[config.mk]
export PLATFORM = asap7
export DESIGN_NAME = data_mem_arbiter
export DESIGN_NICKNAME = d
export VERILOG_FILES = /design/src/rtl/data_mem_pkg.sv /design/src/rtl/rr_arbiter_2.sv /design/src/rtl/data_mem_arbiter.sv
export SDC_FILE = /design/constraint.sdc
export NUM_CORES = 1
export LEC_CHECK = 0
export CAP_MARGIN = 15
export CORE_UTILIZATION = 50
export CORNER = BC
export DETAILED_ROUTE_END_ITERATION = 10
export DONT_BUFFER_PORTS = 1
export PLACE_DENSITY_LB_ADDON = 0.2
export SYNTH_ARGS = -nofsm -noshare
export SYNTH_HDL_FRONTEND = slang
export SYNTH_SLANG_ARGS = --single-unit
export TNS_END_PERCENT = 10
[constraint.sdc]
# times in ps, capacitances in fF
create_clock -name clk -period 160 [get_ports clk]
set_input_delay 0 -clock clk [delete_from_list [all_inputs] [get_ports clk]]
set_output_delay 0 -clock clk [all_outputs]
set_load 2 [all_outputs]
[src/rtl/data_mem_pkg.sv]
// Shared types and constants for the data RAM arbiter.
// Requests are carried as one struct so the winner mux is a single array select.
package data_mem_pkg;

  localparam int BE_WIDTH       = 4;
  localparam int NUM_PORTS      = 2;
  localparam int MAX_ADDR_WIDTH = 32;
  localparam int WORD_WIDTH     = 32;

  // Address is zero-extended to MAX_ADDR_WIDTH so the range check needs no extra width logic.
  typedef struct packed {
    logic [MAX_ADDR_WIDTH-1:0] addr;
    logic                      we;
    logic [BE_WIDTH-1:0]       be;
    logic [WORD_WIDTH-1:0]     wdata;
  } mem_req_t;

endpackage

[src/rtl/rr_arbiter_2.sv]
// Two-way arbiter.
// Round-robin on the last granted port, or fixed priority to port 0 when RR_EN is clear.
module rr_arbiter_2 #(
  parameter bit RR_EN = 1'b1
) (
  input  logic       clk,
  input  logic       rst_i,
  input  logic [1:0] req,
  output logic [1:0] gnt
);

  logic last_q;

  // On contention the port that was not granted last wins.
  always_comb begin
    gnt = req;
    if (req == 2'b11) begin
      if (RR_EN && !last_q) begin
        gnt = 2'b10;
      end else begin
        gnt = 2'b01;
      end
    end
  end

  always_ff @(posedge clk) begin
    if (rst_i) begin
      last_q <= 1'b1;
    end else if (|gnt) begin
      last_q <= gnt[1];
    end
  end

endmodule

[src/rtl/data_mem_arbiter.sv]
// Shares the single-port data RAM between the LSU (port 0) and the debug/loader port (port 1).
// Out-of-range accesses are granted but never reach the RAM; they return an error response.
module data_mem_arbiter
  import data_mem_pkg::*;
#(
  parameter int ADDR_WIDTH = 8,
  parameter int DATA_WIDTH = 32,
  parameter int NUM_WORDS  = 256,
  parameter int RR_EN      = 1
) (
  input  logic                  clk,
  input  logic                  rst_i,
  input  logic                  p0_req_i,
  input  logic [ADDR_WIDTH-1:0] p0_addr_i,
  input  logic                  p0_we_i,
  input  logic [BE_WIDTH-1:0]   p0_be_i,
  input  logic [DATA_WIDTH-1:0] p0_wdata_i,
  output logic                  p0_gnt_o,
  output logic                  p0_rvalid_o,
  output logic [DATA_WIDTH-1:0] p0_rdata_o,
  output logic                  p0_err_o,
  input  logic                  p1_req_i,
  input  logic [ADDR_WIDTH-1:0] p1_addr_i,
  input  logic                  p1_we_i,
  input  logic [BE_WIDTH-1:0]   p1_be_i,
  input  logic [DATA_WIDTH-1:0] p1_wdata_i,
  output logic                  p1_gnt_o,
  output logic                  p1_rvalid_o,
  output logic [DATA_WIDTH-1:0] p1_rdata_o,
  output logic                  p1_err_o,
  output logic                  ram_en_o,
  output logic [ADDR_WIDTH-1:0] ram_addr_o,
  output logic                  ram_we_o,
  output logic [BE_WIDTH-1:0]   ram_be_o,
  output logic [DATA_WIDTH-1:0] ram_wdata_o,
  input  logic [DATA_WIDTH-1:0] ram_rdata_i
);

  mem_req_t             port_req [NUM_PORTS];
  logic [NUM_PORTS-1:0] req_vec;
  logic [NUM_PORTS-1:0] gnt_vec;
  logic                 sel;
  mem_req_t             win;
  logic                 accept;
  logic                 in_range;

  logic resp_valid_q;
  logic resp_port_q;
  logic resp_err_q;
  logic resp_rd_q;

  logic [NUM_PORTS-1:0]  rvalid_vec;
  logic [NUM_PORTS-1:0]  err_vec;
  logic [DATA_WIDTH-1:0] rdata_vec [NUM_PORTS];

  assign port_req[0] = '{addr:  MAX_ADDR_WIDTH'(p0_addr_i), we: p0_we_i, be: p0_be_i,
                         wdata: WORD_WIDTH'(p0_wdata_i)};
  assign port_req[1] = '{addr:  MAX_ADDR_WIDTH'(p1_addr_i), we: p1_we_i, be: p1_be_i,
                         wdata: WORD_WIDTH'(p1_wdata_i)};

  // Masking requests during reset keeps grants and RAM strobes low without touching the arbiter.
  assign req_vec = {p1_req_i, p0_req_i} & {NUM_PORTS{~rst_i}};

  rr_arbiter_2 #(
    .RR_EN (RR_EN != 0)
  ) u_arb (
    .clk   (clk),
    .rst_i (rst_i),
    .req   (req_vec),
    .gnt   (gnt_vec)
  );

  // With no grant sel is 0, so address and data idle on port 0's values.
  assign sel      = gnt_vec[1];
  assign win      = port_req[sel];
  assign accept   = |gnt_vec;
  assign in_range = win.addr < MAX_ADDR_WIDTH'(NUM_WORDS);

  assign p0_gnt_o    = gnt_vec[0];
  assign p1_gnt_o    = gnt_vec[1];
  assign ram_en_o    = accept & in_range;
  assign ram_addr_o  = win.addr[ADDR_WIDTH-1:0];
  assign ram_we_o    = ram_en_o & win.we;
  assign ram_be_o    = ram_en_o ? win.be : '0;
  assign ram_wdata_o = win.wdata[DATA_WIDTH-1:0];

  always_ff @(posedge clk) begin
    if (rst_i) begin
      resp_valid_q <= 1'b0;
      resp_port_q  <= 1'b0;
      resp_err_q   <= 1'b0;
      resp_rd_q    <= 1'b0;
    end else begin
      resp_valid_q <= accept;
      resp_port_q  <= sel;
      resp_err_q   <= accept & ~in_range;
      resp_rd_q    <= accept & in_range & ~win.we;
    end
  end

  // Only in-range reads forward RAM data; writes and errors return zero.
  for (genvar gi = 0; gi < NUM_PORTS; gi++) begin : g_resp
    assign rvalid_vec[gi] = resp_valid_q && (resp_port_q == 1'(gi));
    assign err_vec[gi]    = rvalid_vec[gi] & resp_err_q;
    assign rdata_vec[gi]  = (rvalid_vec[gi] && resp_rd_q) ? ram_rdata_i : '0;
  end

  assign p0_rvalid_o = rvalid_vec[0];
  assign p0_err_o    = err_vec[0];
  assign p0_rdata_o  = rdata_vec[0];
  assign p1_rvalid_o = rvalid_vec[1];
  assign p1_err_o    = err_vec[1];
  assign p1_rdata_o  = rdata_vec[1];

endmodule
==> impl_summary.md, run 1 <==
GRT
Global routing used 18.8% of the available M3 tracks. Summed over all layers, the global routing overflow is 0. The number of global-route vias before repair came to 1904. The total global-route track usage is 11.3%. The fraction of M4 tracks used by global routing is 12.0%. The global routing's busiest layer is M3.

The wire length of the first global-routing pass is 946 um. Entering global routing, the biggest net connects 42 pins. Global routing used 16.6% of the available M2 tracks.

Worst setup path
The count of cells along the worst register-to-register path is 5. Setup slack on the worst reg-to-reg path comes out at 29 ps. The worst flop-to-flop path startpoint is u_arb.last_q. The critical path goes through OA21x2 > NAND2x2 > BUFx6f > INVx8 > AND2x2 > AO21x2. The critical path buffer and inverter count is 2. The worst setup path is launched from a flop. In this run the critical register-to-register path is captured at resp_rd_q. The required time at the endpoint of the critical path is 160 ps. The cell family contributing the most delay on the critical path is compound AO/OA/AOI/OAI gates. The critical path's largest stage delay is 37 ps. The largest driver fanout on the critical path is 7.

STA classifies the critical path endpoint as an output pin. The slowest library cell on the worst path is DFFHQNx1_ASAP7_75t_R. The critical path class is reg2out.

The data arrival time of the critical path is 164 ps.

STA
Once routing completed, OpenROAD measured the worst setup slack at -3.81 ps. Setup violations remaining at the end of the flow were counted as 31. Headroom to the max-slew limit came out at 84.9%. Final hold analysis gives a worst-case slack of 3.30 ps.

The routed design could run at a clock period as short as 164 ps. Setup repair after global routing could not meet its margin everywhere. The period utilization is 102%. The highest attainable clock frequency is 6.10 GHz. The actual transition at the worst max-transition pin is 48.4 ps. The hold violation count in the final report is 0. The final-report max-slew violation count is 0.

On the final layout, the worst clock skew is 0.617 ps.

Floorplanning
The initial utilization of the core area, before any placement, comes to 52.1%. The die extent in x is 8.14 um. The top-level port count is 242. After floorplanning, the core was sized to cover 36.2 um^2.

Measured along the y axis, the die boundary spans 8.14 um. The die outline area is 66.3 um^2. The number of rows in the core area is 22.

Power and ir drop
In this run the power density over the cells is 10800 mW/mm^2. Summed over all cells, the static leakage comes to 0.0166 uW. The largest vdd supply drop is 2.94 mV.

Outcome
The flow ran to the end, but the final reports show violations. The checks that failed: setup timing.

Clock tree
Clock tree synthesis found a total of 4 sinks. The tree is rooted in a BUFx2_ASAP7_75t_R. TritonCTS created 3 clock buffers. After clock tree synthesis, the clock-pin slew on the worst setup and hold paths is 7 ps. The clock tree from TritonCTS is done. For the worst-skew pair, the clock arrives at the later sink with an insertion delay of 25 ps. The maximum level of the CTS H-tree is 1. The buffer levels on the longest clock path is 2.

Placed design
The HPWL after detailed placement is 586 um. The number of cells in the design after placement is 231. The routability congestion estimate is 0.618. Input and output buffers added on the ports amount to 0.

Prior to clock tree synthesis, the placed netlist has a worst setup slack of 7.04 ps.

Synthesis
For this run, the number of Yosys warnings is 1. The synthesized netlist contains 17 unique library cells. Counting flops and latches in the post-synthesis netlist gives 4.

The cell count after synthesis came out at 199. Summing every instance area after synthesis gives 18.9 um^2. The mean instance size in the synthesized netlist is 0.0948 um^2. After synthesis, flip-flops and latches occupy 6.18% of the total area.

Routing
After detailed routing, the number of remaining DRC violations is 0. In this run the remaining antenna-violating nets after routing total 0. The number of vias per cell is 7.41. The final wirelength is 685 um. Before antenna repair, the detailed router went through 3 iterations. The violation count after the first detailed-routing iteration is 10. After detailed routing, the average wire length per cell comes to 2.72 um. The routed via count is 1868.

Min path
In this run the most critical hold path is launched from p1_req_i. The number of cells on the worst hold path is 3. The path with the worst hold slack has its endpoint at resp_valid_q.

The class of the tightest hold or removal check is in2reg.

Finish
The filler cells instantiated in the layout total 185. Of the cells placed in the final design, the portion with a size suffix greater than 1 is 87.0%. The repair_antennas step left the layout with diodes totalling 0. The area added between synthesis and finish is 13.6%. The multi-input combinational cells in the finished layout cover a total of 16.1 um^2. Across the whole layout, storage elements account for 1.17 um^2. The number of standard cells in the final layout excluding fillers is 252. The share of the core filled with cells is 59.1%.

The net count reported at finish is 336.

Run
Max-cap violations in this run came to 0.
routing by layer:
metal / part of all wire, % / routed length (um)
M7: 0 / 0
M6: 0 / 0
M5: 15 / 102
M4: 22 / 154
M3: 36 / 250
M2: 26 / 178
cell families after synthesis:
kind of cell    after synthesis  synth area share, %
other cells                   1                0.232
compound gates               50                 27.5
buf+inv                      26                 11.1
simple gates                118                 55.0
flops                         4                 6.18
cell usage in the layout, fill, tap and decap left out:
cell type	count
NOR2x1_ASAP7_75t_R	2
AND3x1_ASAP7_75t_R	3
NAND2x1_ASAP7_75t_R	1
DFFHQNx1_ASAP7_75t_R	4
BUFx2_ASAP7_75t_R	11
INVx5_ASAP7_75t_R	1
AO21x2_ASAP7_75t_R	39
TIELOx1_ASAP7_75t_R	2
INVx4_ASAP7_75t_R	2
OA21x2_ASAP7_75t_R	3
AND2x4_ASAP7_75t_R	9
INVx1_ASAP7_75t_R	8
INVx8_ASAP7_75t_R	1
BUFx4f_ASAP7_75t_R	2
NAND2x2_ASAP7_75t_R	1
AND2x2_ASAP7_75t_R	102
INVx6_ASAP7_75t_R	1
AO21x1_ASAP7_75t_R	1
OA211x2_ASAP7_75t_R	1
BUFx6f_ASAP7_75t_R	3
BUFx3_ASAP7_75t_R	5
AO32x1_ASAP7_75t_R	6
repair_timing:
action                                  in CTS  in global routing
resized for setup                           11                 15
hold buffers                                 8                  0
gates cloned                                 3                  1
endpoints found under the hold margin        3                  0
endpoints found under the setup margin      40                 82
setup buffers                                5                  2
pin swaps                                   18                 17
layout make-up:
cell class,instances,share of cell area [%]
Clock buffer,3,1.02
Inverter,9,2.31
Multi-Input combinational cell,168,75.1
Sequential cell,4,5.44
Tap cell,44,5.99
Tie cell,2,0.408
Timing Repair Buffer,18,7.89
Timing Repair inverter,4,1.84
worst min-delay path, cell delays in order:
cell and delay [ps]:
BUFx2_ASAP7_75t_R 11, OA21x2_ASAP7_75t_R 16, BUFx2_ASAP7_75t_R 12
sequential cells by signal, summed over array words and instances (netlist names):
register	count
u_arb.last_q	1
resp_port_q	1
resp_rd_q	1
resp_valid_q	1
Yosys cell counts, drive strengths merged:
cell type	n	area [um^2]
NOR2	2	0.175
AND3	3	0.262
OA21	3	0.306
TIELO	1	0.0437
OA211	1	0.117
BUF	17	1.65
DFFHQN	4	1.17
NAND2	2	0.233
AO21	40	4.07
AND2	111	9.71
AO32	6	0.700
INV	9	0.437
power by group:
| group | internal, uW | switching, uW |
|---|---|---|
| combinational | 74.4 | 74.0 |
| sequential | 40.6 | 1.64 |
| clock | 24.7 | 15.5 |
| total | 140 | 91.1 |
worst max path at each step:
stage,startpoint,endpoint,slack (ps),cells past startpoint
2_1_floorplan,u_arb.last_q,ram_wdata_o[0],19,6
3_3_place_gp,u_arb.last_q,ram_wdata_o[1],10,4
3_5_place_dp,u_arb.last_q,ram_addr_o[2],7,4
4_1_cts,u_arb.last_q,ram_wdata_o[7],-2,6
5_1_grt,u_arb.last_q,ram_wdata_o[2],-9,6
6_report,u_arb.last_q,ram_wdata_o[2],-4,6
per-stage QoR:
step	total power [uW]	area (um^2)	TNS [ps]
after CTS	227	20.7	-59.9
after detailed placement	171	18.9	0
after global routing	239	21.4	-242
final	231	21.4	-27.2
after global placement	170	18.9	0
after floorplan	171	18.9	0
Power figures use the tool's default switching activity.
==> inputs of run 2 (changes only) <==
--- a/config.mk
+++ b/config.mk
@@ -5,11 +5,11 @@
 export SDC_FILE = /design/constraint.sdc
 export NUM_CORES = 1
 export LEC_CHECK = 0
+export BUFFER_PORTS_ARGS = -buffer_cell BUFx2_ASAP7_75t_R
 export CAP_MARGIN = 15
-export CORE_UTILIZATION = 50
+export CORE_UTILIZATION = 31
 export CORNER = BC
 export DETAILED_ROUTE_END_ITERATION = 10
-export DONT_BUFFER_PORTS = 1
 export PLACE_DENSITY_LB_ADDON = 0.2
 export SYNTH_ARGS = -nofsm -noshare
 export SYNTH_HDL_FRONTEND = slang
==> run 2 against run 1 <==
Compared with the run above:
- the run still ends with setup timing unresolved
- wire length up 21%
- die area up 45%
- worst hold slack worse by 0.54 ps
- core utilization up 5.7 points
- sequential power about the same
- first-iteration DRC count rose to 3.2 times the previous value
- via count up 46%
- register-to-register slack better by 2 ps
- global-route usage down 1.4 points
- critical path type unchanged
==> impl_summary.md, run 2 (synthesized netlist as in run 1, its figures left out) <==
Outcome
The flow ran to the end, but the final reports show violations. The checks that failed: setup timing.

STA
Setup repair after global routing could not meet its margin everywhere. The worst-case setup margin in the final layout is -15.1 ps (-11.3 ps). The clock skew after layout is 0.794 ps (+0.177 ps). The post-route worst hold slack came to 2.76 ps (-0.542 ps). The worst max-slew margin expressed relative to the limit is 89.4% (+4.5 points). The actual transition at the worst max-transition pin was 33.9 ps (-14.5 ps). The final critical path time including I/O delays and setup is 175 ps (+11.3 ps).

The hold violation count in the final report came to 0 (unchanged). The highest attainable clock frequency is 5.71 GHz (-6.4%). The number of failing setup endpoints in the final timing report is 40 (+29%). The period utilization is 109% (+7.0 points). The final-report max-slew violation count is 0 (unchanged).

Finish
The net count reported at finish was 565 (+68%). The count of fill cells added during filler insertion came to 350 (+89%). The commonest non-fill, non-tap cell in the layout is BUFx2_ASAP7_75t_R. The fraction of final layout cells with drive strength greater than 1 is 93.8% (+6.8 points). The register area was 1.17 um^2 (unchanged).

The area growth from synthesis to layout is 101%. The diode insertion count for antenna repair is 0 (unchanged). The multi-input logic area is 15.6 um^2 (-2.9%). The number of standard cells in the final layout excluding fillers is 493 (+96%). The top cell types in the final layout, fill and taps aside, are BUFx2_ASAP7_75t_R, AND2x2_ASAP7_75t_R, AO21x2_ASAP7_75t_R.

Min path
The number of cells on the worst hold path is 3 (unchanged). The class of the tightest hold or removal check is in2reg. The endpoint of the worst hold-timing path is u_arb.last_q. In this run the most critical hold path is launched from p0_req_i.

Power and ir drop
The switching share of power came to 35.1% (-4.4 points). The largest vdd supply drop is 2.12 mV (-28%). The net switching power is 119 uW (+31%).

The power density over the cells came to 8990 mW/mm^2 (-17%). The combinational power share is 75.7% (+11 points). The standby leakage power is 0.0271 uW (+63%). The internal power component came to 221 uW (+58%). The sequential cell fraction of total power is 12.4% (-5.9 points). The part of the total power dissipated in the clock network was 11.9% (-5.5 points).

Routing
The number of vias per cell is 5.53 (-25%). The violation count after the first detailed-routing iteration is 32 (+22). The final wirelength came to 826 um (+21%).

The number of iterations in the first detailed-routing pass is 2 (-1). The routed via count is 2726 (+46%). The remaining design rule violation count is 0 (unchanged). The post-detailed-route wirelength per cell is 1.68 um (-38%). The final antenna-violating net count was 0 (unchanged).

Placed design
The routability congestion estimate is 0.580 (-6.2%). The detailed placement HPWL came to 737 um (+26%). The number of buffers inserted by port buffering is 239 (+239). The number of cells in the design after placement is 484 (+110%).

GRT
The leftover overflow at the end of global routing came to 0 (unchanged). The total global-route track usage was 9.91% (-1.4 points). The pin count of the biggest net entering global routing is 42 (unchanged).

The number of global-route vias before repair is 2624 (+38%). The wire length of the first global-routing pass is 1.25 mm (+32%).

Floorplanning
The die extent in x is 9.80 um (+20%). The starting density of the core is 32.3% (-20 points). The area of the placeable core is 58.4 um^2 (+61%). The top-level port count is 242 (unchanged).

The die outline area is 96.1 um^2 (+45%). The number of rows in the core area came to 28 (+27%). The y dimension of the die is 9.80 um (+20%).

Worst setup path
The startpoint class of the critical path is a flop. The setup path with the least slack is of type reg2out. The data arrival time of the critical path is 175 ps (+11 ps). The register-to-register path setup slack is 31 ps (+2 ps).

The count of cells along the worst register-to-register path is 5 (unchanged). In this run the critical register-to-register path is captured at resp_rd_q. The largest driver fanout on the critical path was 41 (+34). The worst setup path is captured at an output pin. In this run the critical register-to-register path is launched from u_arb.last_q. The required time at the endpoint of the critical path is 160 ps (about the same).

Clock tree
The buffer count from post-CTS setup fixing is 0 (-5). The buffer levels on the longest clock path came to 2 (unchanged). The register clock-pin slew on the reported worst setup and hold paths is 8 ps (about the same). The TritonCTS buffer count came to 3 (unchanged). The root buffer cell chosen for the clock tree is BUFx2_ASAP7_75t_R. The clock tree from TritonCTS is done. The maximum level of the CTS H-tree is 1 (unchanged). The clock insertion delay at the later pin of the skew report came to 25 ps (about the same). The clock sink count is 4 (unchanged).

Run
The reported max-cap violation count is 0 (unchanged).
run 2: worst max-delay path by stage:
stage                            start         endpoint  slack, ps  cells past startpoint
final                     u_arb.last_q  ram_wdata_o[25]        -15                      5
after global routing      u_arb.last_q  ram_wdata_o[13]        -21                      6
after CTS                 u_arb.last_q    ram_addr_o[6]        -15                      6
after detailed placement  u_arb.last_q   ram_wdata_o[4]          8                      6
after global placement    u_arb.last_q    ram_addr_o[4]         10                      6
after floorplan           u_arb.last_q   ram_wdata_o[0]         19                      6
run 2: routing by layer:
| layer | global-route usage [%] | routed length, um | vias to the layer above |
|---|---|---|---|
| M1 | - | - | 1110 |
| M2 | 17.4 | 244 | 1194 |
| M3 | 16.6 | 309 | 293 |
| M4 | 7.92 | 163 | 129 |
| M5 | 7.69 | 107 | 0 |
| M6 | 0 | 0 | 0 |
| M7 | 0 | 0 | - |
run 2: area by class of cell:
type                            instances  area share, %
Timing Repair Buffer                  250           49.0
Multi-Input combinational cell        168           41.3
Tap cell                               56           4.31
Sequential cell                         4           3.08
Inverter                                9           1.23
Clock buffer                            3          0.578
Timing Repair inverter                  1          0.270
Tie cell                                2          0.231
run 2: critical path, stage by stage, from the launching register on:
cell                  delay (ps)
DFFHQNx1_ASAP7_75t_R          37
OA21x2_ASAP7_75t_R            22
NAND2x2_ASAP7_75t_R           19
BUFx10_ASAP7_75t_R            29
AO21x2_ASAP7_75t_R            20
BUFx2_ASAP7_75t_R             15
run 2: through the flow:
stage / util [%] / setup slack (ps) / area [um^2] / power [uW] / setup TNS (ps)
floorplan: - / 18.6 / 18.9 / 171 / 0
global placement: 63.4 / 10.5 / 37.0 / 295 / 0
detailed placement: 63.4 / 7.54 / 37.0 / 296 / 0
CTS: 64.7 / -14.7 / 37.8 / 342 / -543
global route: 64.8 / -21.1 / 37.8 / 354 / -824
finish: 64.8 / -15.1 / 37.8 / 340 / -537
run 2: power by group through the flow:
| stage | sequential, uW | clock, uW | combinational [uW] |
|---|---|---|---|
| after floorplan | 43.0 | 0 | 128 |
| after global placement | 42.8 | 0 | 252 |
| after detailed placement | 43.0 | 0 | 253 |
| after CTS | 42.3 | 41.1 | 259 |
| after global routing | 42.4 | 43.1 | 268 |
| final | 42.2 | 40.6 | 257 |
run 2: repair_timing:
| action | CTS | global route |
|---|---|---|
| resized for setup | 4 | 1 |
| hold buffers | 5 | 0 |
| pin swaps | 0 | 1 |
| endpoints found under the hold margin | 2 | 0 |
| gates cloned | 1 | 0 |
| endpoints found under the setup margin | 40 | 92 |
